<file path="config.mk">
export PLATFORM = asap7
export DESIGN_NAME = freq_estimator
export DESIGN_NICKNAME = d
export VERILOG_FILES = /design/src/rtl/freq_estimator_pkg.sv /design/src/rtl/recip_divider.sv /design/src/rtl/freq_estimator.sv
export SDC_FILE = /design/constraint.sdc
export NUM_CORES = 1
export LEC_CHECK = 0
export BUFFER_PORTS_ARGS = -buffer_cell BUFx2_ASAP7_75t_R
export CORE_MARGIN = 1.2
export CORE_UTILIZATION = 55
export CORNER = BC
export CTS_CLUSTER_SIZE = 12
export DETAILED_ROUTE_END_ITERATION = 10
export GPL_TIMING_DRIVEN = 0
export PLACE_DENSITY = 0.75
export SLEW_MARGIN = 25
export SYNTH_ARGS = -nofsm -noshare
export SYNTH_HDL_FRONTEND = slang
export SYNTH_SLANG_ARGS = --single-unit
export TNS_END_PERCENT = 100
</file>
<file path="constraint.sdc">
# times in ps, capacitances in fF
create_clock -name clk -period 1090 [get_ports clk]
set_input_delay 218 -clock clk [delete_from_list [all_inputs] [get_ports clk]]
set_output_delay 218 -clock clk [all_outputs]
set_load 1 [all_outputs]
</file>
<file path="src/rtl/freq_estimator_pkg.sv">
// rtl/freq_estimator_pkg.sv - shared state encoding and divider timing constants
package freq_estimator_pkg;

  // Measurement controller states
  typedef enum logic [1:0] {
    ST_IDLE    = 2'd0,
    ST_MEASURE = 2'd1,
    ST_DIVIDE  = 2'd2
  } fe_state_e;

  // Cycles from the closing crossing to freq_valid when K = 0; each extra
  // bit of averaging (K) adds one quotient bit and so one divider step.
  localparam int DIV_LATENCY_BASE = 34;

  // Quotient bits (and divider iterations) for a given K: 2^(32+K) needs 33+K bits.
  function automatic int div_steps(input int k);
    return DIV_LATENCY_BASE - 1 + k;
  endfunction

endpackage

</file>
<file path="src/rtl/recip_divider.sv">
// rtl/recip_divider.sv - sequential restoring divide of 2^(32+K) by a 32-bit divisor
module recip_divider
  import freq_estimator_pkg::*;
#(
  parameter int K = 2
) (
  input  logic        clk,
  input  logic        rst,
  input  logic        i_start,
  input  logic [31:0] i_divisor,
  output logic        o_done,
  output logic [31:0] o_quotient
);

  localparam int DW = div_steps(K);

  logic          r_busy;
  logic          r_done;
  logic [7:0]    r_iter;
  logic [31:0]   r_div;
  logic [31:0]   r_rem;
  logic [DW-1:0] r_dvd;
  logic [DW-1:0] r_quot;

  logic [32:0]   w_shift;
  logic [32:0]   w_diff;
  logic          w_ge;
  logic [31:0]   w_rem_next;
  logic          w_sat;

  // One restoring step: the partial remainder always stays below the divisor,
  // so after the subtract-or-keep decision it fits back into 32 bits.
  assign w_shift    = {r_rem, r_dvd[DW-1]};
  assign w_diff     = w_shift - {1'b0, r_div};
  assign w_ge       = (w_shift >= {1'b0, r_div});
  assign w_rem_next = w_ge ? w_diff[31:0] : w_shift[31:0];

  // Anything that needs more than 32 bits clamps to the largest tuning word
  assign w_sat      = |r_quot[DW-1:32];
  assign o_quotient = w_sat ? 32'hFFFF_FFFF : r_quot[31:0];
  assign o_done     = r_done;

  // Load on start, then one quotient bit per cycle, MSB first; done pulses with the last bit
  always_ff @(posedge clk or posedge rst) begin
    if (rst) begin
      r_busy <= 1'b0;
      r_done <= 1'b0;
      r_iter <= 8'd0;
      r_div  <= 32'd0;
      r_rem  <= 32'd0;
      r_dvd  <= '0;
      r_quot <= '0;
    end else begin
      r_done <= 1'b0;
      if (i_start) begin
        r_busy <= 1'b1;
        r_iter <= 8'(DW);
        r_div  <= i_divisor;
        r_rem  <= 32'd0;
        r_dvd  <= {1'b1, {(DW-1){1'b0}}};
        r_quot <= '0;
      end else if (r_busy) begin
        r_rem  <= w_rem_next;
        r_dvd  <= {r_dvd[DW-2:0], 1'b0};
        r_quot <= {r_quot[DW-2:0], w_ge};
        r_iter <= r_iter - 8'd1;
        if (r_iter == 8'd1) begin
          r_busy <= 1'b0;
          r_done <= 1'b1;
        end
      end
    end
  end

endmodule

</file>
<file path="src/rtl/freq_estimator.sv">
// rtl/freq_estimator.sv - zero-crossing frequency estimator producing an NCO tuning word
module freq_estimator
  import freq_estimator_pkg::*;
#(
  parameter int WAVE_WIDTH      = 16,
  parameter int NUM_PERIODS     = 4,
  parameter int TIMEOUT_SAMPLES = 2**24
) (
  input  logic                         clk,
  input  logic                         rst,
  input  logic signed [WAVE_WIDTH-1:0] sample_in,
  input  logic                         sample_valid,
  input  logic        [WAVE_WIDTH-2:0] hysteresis,
  output logic        [31:0]           freq_out,
  output logic        [31:0]           period_out,
  output logic                         freq_valid,
  output logic                         locked,
  output logic                         timeout
);

  localparam int          K           = $clog2(NUM_PERIODS);
  localparam logic [31:0] LAST_CROSS  = 32'(NUM_PERIODS - 1);
  localparam logic [31:0] TIMEOUT_CNT = 32'(TIMEOUT_SAMPLES);

  fe_state_e r_state;
  fe_state_e w_state_next;

  logic        r_pol;
  logic [31:0] r_cnt;
  logic [31:0] r_cross;
  logic [31:0] r_period;
  logic [31:0] r_freq;
  logic        r_fv;
  logic        r_locked;
  logic        r_timeout;

  logic signed [WAVE_WIDTH:0] w_samp_ext;
  logic signed [WAVE_WIDTH:0] w_hyst_pos;
  logic signed [WAVE_WIDTH:0] w_hyst_neg;
  logic        w_above;
  logic        w_below;
  logic        w_rise;
  logic [31:0] w_cnt_inc;

  logic        w_clr_cnt;
  logic        w_inc_cnt;
  logic        w_inc_cross;
  logic        w_latch_period;
  logic        w_div_start;
  logic        w_timeout;
  logic        w_finish;
  logic        w_div_done;
  logic [31:0] w_div_quot;

  // Threshold compare one bit wider so that -hysteresis never overflows
  assign w_samp_ext = {sample_in[WAVE_WIDTH-1], sample_in};
  assign w_hyst_pos = {2'b00, hysteresis};
  assign w_hyst_neg = -w_hyst_pos;
  assign w_above    = (w_samp_ext > w_hyst_pos);
  assign w_below    = (w_samp_ext < w_hyst_neg);
  assign w_rise     = sample_valid & ~r_pol & w_above;
  assign w_cnt_inc  = r_cnt + 32'd1;

  // Polarity flag with hysteresis; it keeps tracking in every state
  always_ff @(posedge clk or posedge rst) begin
    if (rst) begin
      r_pol <= 1'b1;
    end else if (sample_valid) begin
      if (w_below) begin
        r_pol <= 1'b0;
      end else if (w_above) begin
        r_pol <= 1'b1;
      end
    end
  end

  // State register
  always_ff @(posedge clk or posedge rst) begin
    if (rst) begin
      r_state <= ST_IDLE;
    end else begin
      r_state <= w_state_next;
    end
  end

  // Next-state and datapath control
  always_comb begin
    w_state_next   = r_state;
    w_clr_cnt      = 1'b0;
    w_inc_cnt      = 1'b0;
    w_inc_cross    = 1'b0;
    w_latch_period = 1'b0;
    w_div_start    = 1'b0;
    w_timeout      = 1'b0;
    w_finish       = 1'b0;
    case (r_state)
      ST_IDLE: begin
        if (w_rise) begin
          w_clr_cnt    = 1'b1;
          w_state_next = ST_MEASURE;
        end
      end
      ST_MEASURE: begin
        if (sample_valid) begin
          // A closing crossing wins over a timeout landing on the same sample
          if (w_rise && (r_cross == LAST_CROSS)) begin
            w_latch_period = 1'b1;
            w_div_start    = 1'b1;
            w_state_next   = ST_DIVIDE;
          end else if (w_cnt_inc == TIMEOUT_CNT) begin
            w_timeout    = 1'b1;
            w_state_next = ST_IDLE;
          end else begin
            w_inc_cnt   = 1'b1;
            w_inc_cross = w_rise;
          end
        end
      end
      ST_DIVIDE: begin
        if (w_div_done) begin
          w_finish     = 1'b1;
          w_state_next = ST_IDLE;
        end
      end
      default: begin
        w_state_next = ST_IDLE;
      end
    endcase
  end

  // Sample and crossing counters for the current window
  always_ff @(posedge clk or posedge rst) begin
    if (rst) begin
      r_cnt   <= 32'd0;
      r_cross <= 32'd0;
    end else if (w_clr_cnt) begin
      r_cnt   <= 32'd0;
      r_cross <= 32'd0;
    end else if (w_inc_cnt) begin
      r_cnt <= w_cnt_inc;
      if (w_inc_cross) begin
        r_cross <= r_cross + 32'd1;
      end
    end
  end

  // Result registers, status flag and one-cycle pulses
  always_ff @(posedge clk or posedge rst) begin
    if (rst) begin
      r_period  <= 32'd0;
      r_freq    <= 32'd0;
      r_fv      <= 1'b0;
      r_locked  <= 1'b0;
      r_timeout <= 1'b0;
    end else begin
      r_fv      <= w_finish;
      r_timeout <= w_timeout;
      if (w_latch_period) begin
        r_period <= w_cnt_inc;
      end
      if (w_finish) begin
        r_freq   <= w_div_quot;
        r_locked <= 1'b1;
      end else if (w_timeout) begin
        r_locked <= 1'b0;
      end
    end
  end

  recip_divider #(
    .K(K)
  ) u_recip_divider (
    .clk       (clk),
    .rst       (rst),
    .i_start   (w_div_start),
    .i_divisor (w_cnt_inc),
    .o_done    (w_div_done),
    .o_quotient(w_div_quot)
  );

  assign freq_out   = r_freq;
  assign period_out = r_period;
  assign freq_valid = r_fv;
  assign locked     = r_locked;
  assign timeout    = r_timeout;

endmodule

</file>
# [After elaboration in Yosys (flattened, before gate mapping)]
# Index checks and enable logic that the tools add are counted.
[op_classes] n_addsub=5 order_cmp=3 n_eq_ne=9 muxes=50 bitwise=3 reduce_logical=11
[op_table] op="2-to-1 mux 32 bit" n=9
[op_table] op="2-to-1 mux 35 bit" n=4
[op_table] op="adder 32 x 1 -> 32 bit, second input constant" n=2
[op_table] op=">= comparator 33 x 32 -> 1 bit" n=1
[op_table] op="== test 32 x 2 -> 1 bit, second input constant" n=1
[op_table] op="== test 32 x 25 -> 1 bit, second input constant" n=1
[op_table] op="subtractor 32 bit" n=1
[op_table] op="2-to-1 mux 1 bit" n=29
[op_table] op="less-than comparator 16 x 17 -> 1 bit" n=1
[op_table] op="negator 15 -> 17 bit" n=1
[op_table] op="> comparator 16 bit" n=1
[op_table] op="2-to-1 mux 8 bit" n=2
[op_table] op="2-to-1 mux 2 bit" n=5
[op_table] op="nonzero test 2 bit" n=5
[op_table] op="== test 8 x 1 -> 1 bit, second input constant" n=1
[op_table] op="subtractor 8 x 1 -> 8 bit, second input constant" n=1
[op_table] op="case mux 2 bit (3 select lines)" n=1
[op_table] op="!= test 2 bit, second input constant" n=2
[op_table] op="AND reduction 2 bit" n=2
[op_table] op="AND reduction 4 bit" n=1
[op_table] op="!= test 3 bit, second input constant" n=1
[op_table] op="OR reduction 3 bit" n=1
[op_table] op="bitwise AND 1 bit" n=2
[op_table] op="== test 2 x 1 -> 1 bit, second input constant" n=1
[op_table] op="other kinds (5)" n=5
[totals] register_bits=246 inputBits=34 output_inout_bits=67 word_cells=96

# [Longest topological paths before layout]
[logic_depth] ltp_word=10 ltp_mapped=14 mapped_depth_nobuf=13

# [By module]
# A second synthesis with hierarchy kept.
[unflattened] hier_cells=1773 area_unflattened_um2=242.874
[by_module_without_submodules] mod="freq_estimator" n_inst=1 cells_each=924 area_per_inst_um2=124.484
[by_module_without_submodules] mod="recip_divider" n_inst=1 cells_each=849 area_per_inst_um2=118.390

# [Least setup slack after synthesis]
# Ideal clock, no wire load.
[synth_timing] path_type="input to register" start="input hysteresis[5]" end="register r_cross[19]" setup_ps=14.6 arrival_ps=530.8 t_required_ps=1075.4 path_slack_ps=544.6 path_stages=13 n_path_buf=2 cell_sequence="BUFx2 -> XNOR2x2 -> OA211x2 -> AND5x1 -> OA211x2 -> OR4x1 -> AO21x1 -> OR4x1 -> BUFx6f -> OR3x2 -> OR3x1 -> XOR2x2 -> AND2x4"
[synth_via] elab_chain_cells=8
[synth_lines] element="start: declaration" line_no="freq_estimator.sv:13" text="input logic [WAVE_WIDTH-2:0] hysteresis,"
[synth_lines] element="> comparator 16 bit (*)" line_no="freq_estimator.sv:59" text="assign w_above = (w_samp_ext > w_hyst_pos);"
[synth_lines] element="bitwise AND 1 bit (*)" line_no="freq_estimator.sv:61" text="assign w_rise = sample_valid & ~r_pol & w_above;"
[synth_lines] element="2-to-1 mux 1 bit / logical AND 1 bit (equally long branches)" line_no="freq_estimator.sv:110, freq_estimator.sv:106"
[synth_lines] element="2-to-1 mux 1 bit" line_no="freq_estimator.sv:106" text="if (w_rise && (r_cross == LAST_CROSS)) begin"
[synth_lines] element="2-to-1 mux 1 bit" line_no="freq_estimator.sv:104" text="if (sample_valid) begin"
[synth_lines] element="2-to-1 mux 1 bit" line_no="freq_estimator.sv:96" text="case (r_state)"
[synth_lines] element="nonzero test 2 bit (no line)"
[synth_lines] element="AND reduction 2 bit (no line)"
[synth_lines] element="end signal: assignment" line_no="freq_estimator.sv:142" text="r_cross <= r_cross + 32'd1;"
[synth_lines] element="end: declaration" line_no="freq_estimator.sv:30" text="logic [31:0] r_cross;"
# Mark *: on every way between the ends. The rest lies on a longest branch, timed or not.
# A chain may end at the register's enable or synchronous reset.

# [Final worst setup path]
[layout_timing] start="input hysteresis[5]" end="register r_cnt[6]"
[layout_via] elab_chain_cells=7
[layout_lines] element="> comparator 16 bit (*)" line_no="freq_estimator.sv:59"
[layout_lines] element="bitwise AND 1 bit (*)" line_no="freq_estimator.sv:61"
[layout_lines] element="logical AND 1 bit" line_no="freq_estimator.sv:106"
[layout_lines] element="2-to-1 mux 1 bit" line_no="freq_estimator.sv:106"
[layout_lines] element="2-to-1 mux 1 bit" line_no="freq_estimator.sv:104"
[layout_lines] element="2-to-1 mux 1 bit" line_no="freq_estimator.sv:96"
[layout_lines] element="nonzero test 2 bit (no line)"
[layout_lines] element="end signal: assignment" line_no="freq_estimator.sv:140" text="r_cnt <= w_cnt_inc;"
[layout_lines] element="end: declaration" line_no="freq_estimator.sv:29" text="logic [31:0] r_cnt;"
# Marks and branches as above.

==> metrics <==
Initial DRC Count=374; CTS max path bufs=3; hold path start=u_recip_divider.r_quot[23]; simple-gate share of the synthesized area=22.9%; Total GRT Usage=11.2%; CP peak stage delay=43 ps; via count=15,202; CP Capture Type=flop; Clock Latency Late Sink=74 ps; hold depth=1; Initial Utilization=56.2%; Critical Path Source Type=input pin; Cell Count, Final, Fillers Out=1,961; fill cell total of the finished layout=1,965; kind of critical path=input pin to flop; share of the yosys chip area belonging to registers=39.5%; post_cts resized=0; most used cell, CP=OA211x2; Max Slew Vio Count=0; share of cells above drive strength 1=30.8%; max_cap viols=0; #FFs+latches synth=212; Main synth FF type=DFFASRHQNx1; Synth top area share=39.5%; Sink Count=212; Vias/cell=7.75; largest net degree at the start of global routing=40; Crit. Startpoint=hysteresis[5]; die area=468 sq um; mean routed wirelength per cell=2.22 um; GPL Wtd Cong=0.617; Inserted Diodes=0; IO Port Bufs=94; R2R Path Start=r_cnt[13]; first-pass GRT wire length=6.92 mm; register-to-register setup slack=641 ps; Post-CTS Setup Inserts=0; largest family of logic cells by synthesized area=simple AND/OR/NAND/NOR gates; synth unique cells=40; Mapped Cells=1,466; Setup TNS=0 ps; Required @ worst endpoint=1147 ps; Tmin final=495 ps; post-synthesis compound-gate area fraction=21.1%; Arrival @ worst endpoint=552 ps; Die Wd=21.6 um; Antenna Violating Nets Remaining=0; leading area contributor after synthesis=DFFASRHQNx1; first-pass detailed-route iteration total=4; period utilization=45.4%; DP Cell Count=1,916; Min-Delay Path Class=flop to flop; total power=638 uW; die height=21.6 um; fmax=2020 MHz; crit path cell chain=BUFx2 -> XNOR2x2 -> OA211x2 -> AND5x1 -> OA211x2 -> OR4x1 -> AOI21x1 -> AOI211x1 -> NAND2x1 -> AND2x2 -> BUFx3 -> AO21x1 -> OA21x2; outcome=finished clean; worst vdd ir=1.02 mV; Pwr per Cell Area=2740 mW/mm^2; depth of the most critical reg-to-reg path=13; r2r endpoint=r_cnt[6]; Final setup viols=0; leading cell types by total area after synthesis=DFFASRHQNx1 39%, XNOR2x2 6.9%, NAND2x1 4.3%; H-tree levels=1; Core ar.=362 sq um; Clk pin slew, worst setup/hold paths=12 ps; CP max-delay cell=NAND2x1; num ports=101; footprint of the multi-input gates=109 sq um; clock root cell=BUFx4; clk_skew=5.24 ps; Pleak=0.138 uW; # rows=70; RSZ-0062 raised after global routing=false; Slew HR=68.1%; Worst Tran Pin Value=102 ps; Area Overhead vs Synth=14.3%; post-synthesis xor/xnor area fraction=8.20%; CTS tree=built; syn_area_per_cell=0.139 sq um; CP Capture Point=r_cnt[6]; DRC=0; Fin. Hold Viols=0; Worst Path Max Fanout=10; GRT Residual Overflow=0; YS warnings=1; share of synthesized registers carrying an async set or reset=100%; Final HPWL DP=3.35 mm; Synth Cell Area=203 sq um; Num CTS Buffers=26; vias in the first global route=13,664; routed wire length=4.36 mm; flip-flop and latch area=80.4 sq um; cts hold-fix bufs=0; # nets final=1,839; adder-cell area share of the yosys netlist=1.58%
-- where the power goes --
group	leakage [uW]	internal, uW	switching (uW)
registers	0.0237	230	20.8
logic	0.108	56.7	56.7
clock network	0.00626	168	106
-- critical path: cells and delay by family --
family,cells,cell delay (ps)
simple gates,4,124
buf+inv,2,43
compound gates,6,131
xor+xnor,1,30
-- routing by layer --
metal | vias up | wire (um) | global-route usage [%]
M7 | - | 0 | 0
M3 | 1001 | 2220 | 23.7
M2 | 8496 | 1580 | 27.1
M6 | 0 | 0 | 0
M4 | 129 | 443 | 1.90
M1 | 5576 | - | -
M5 | 0 | 120 | 1.81
-- cell families after synthesis --
family / Yosys count
and+or+nand+nor: 501
AOI/OAI and AO/OA: 370
buffers and inverters: 254
DFF: 212
xor gates and xnor gates: 104
adders and majority gates: 24
other: 1
-- sequential cells by signal (all words and copies together), names as in the netlist --
signal                  cells
u_recip_divider.r_div      32
u_recip_divider.r_busy      1
u_recip_divider.o_done      1
r_cnt                      32
u_recip_divider.r_rem      32
freq_out                   32
u_recip_divider.r_quot     35
freq_valid                  1
timeout                     1
u_recip_divider.r_iter      8
locked                      1
r_cross                    32
r_state                     2
u_recip_divider.r_dvd       1
r_pol                       1
-- layout by cell type, fill, tap and decap left out, types with 8 or more instances in the layout --
master,synthesis,layout
AOI21x1,12,12
XOR2x2,16,16
AND4x1,45,45
NOR2x1,75,75
BUFx8,0,35
OA211x2,64,64
AO221x1,28,28
OR3x1,61,61
OAI21x1,54,54
AND2x2,70,70
BUFx2,71,168
OR4x1,26,26
AND3x1,61,61
TIEHIx1,1,212
NAND2x1,99,99
MAJx2,23,23
AOI22x1,37,37
OR2x2,23,23
NOR3x1,8,8
INVx1,175,174
OR5x1,13,13
AND5x1,14,14
XNOR2x2,87,87
DFFASRHQNx1,212,212
AO32x1,12,12
AO21x1,97,97
AO22x1,9,9
OA21x2,42,42
-- cells in the mapped netlist (3+ instances only) --
cell         instances
NOR2x1              75
AO221x1             28
NAND3x1              3
NAND2x1             99
DFFASRHQNx1        212
AND3x1              61
BUFx3                7
OR2x2               23
AOI22x1             37
AND5x1              14
XNOR2x2             87
AO31x2               3
OR3x1               61
AOI21x1             12
OA21x2              42
AND2x2              70
AO21x1              97
OAI21x1             54
XOR2x2              16
INVx1              175
AO22x1               9
AOI211x1             6
OR4x1               26
MAJx2               23
NOR3x1               8
OR5x1               13
BUFx2               71
OA211x2             64
AO32x1              12
AND4x1              45
-- stage by stage --
step                hold WS (ps)  instance area, sq um  setup slack (ps)  util [%]
floorplan                   37.1                   213               323         -
global placement            38.2                   224               177      61.7
detailed placement          38.3                   225               526      62.2
CTS                         38.6                   233               600      64.2
global route                39.7                   233               592      64.2
finish                      37.7                   233               595      64.2
-- how the worst min path moves through the flow --
stage | to
after floorplan | r_pol
after global placement | freq_out[25]
after detailed placement | freq_out[27]
after CTS | freq_out[27]
after global routing | freq_out[11]
final | freq_out[23]
-- final cells by class --
| class | count | area share [%] |
|---|---|---|
| multi-input cells | 999 | 47.1 |
| flip-flops and latches | 212 | 34.6 |
| tie cells | 212 | 3.99 |
| repair buffers | 99 | 3.64 |
| inverters | 175 | 3.30 |
| clock buffers | 43 | 3.06 |
| plain buffers | 79 | 2.55 |
| well taps | 140 | 1.76 |
| clock inverters | 2 | 0.0690 |
Note: power is estimated with default switching activity, not from simulation.
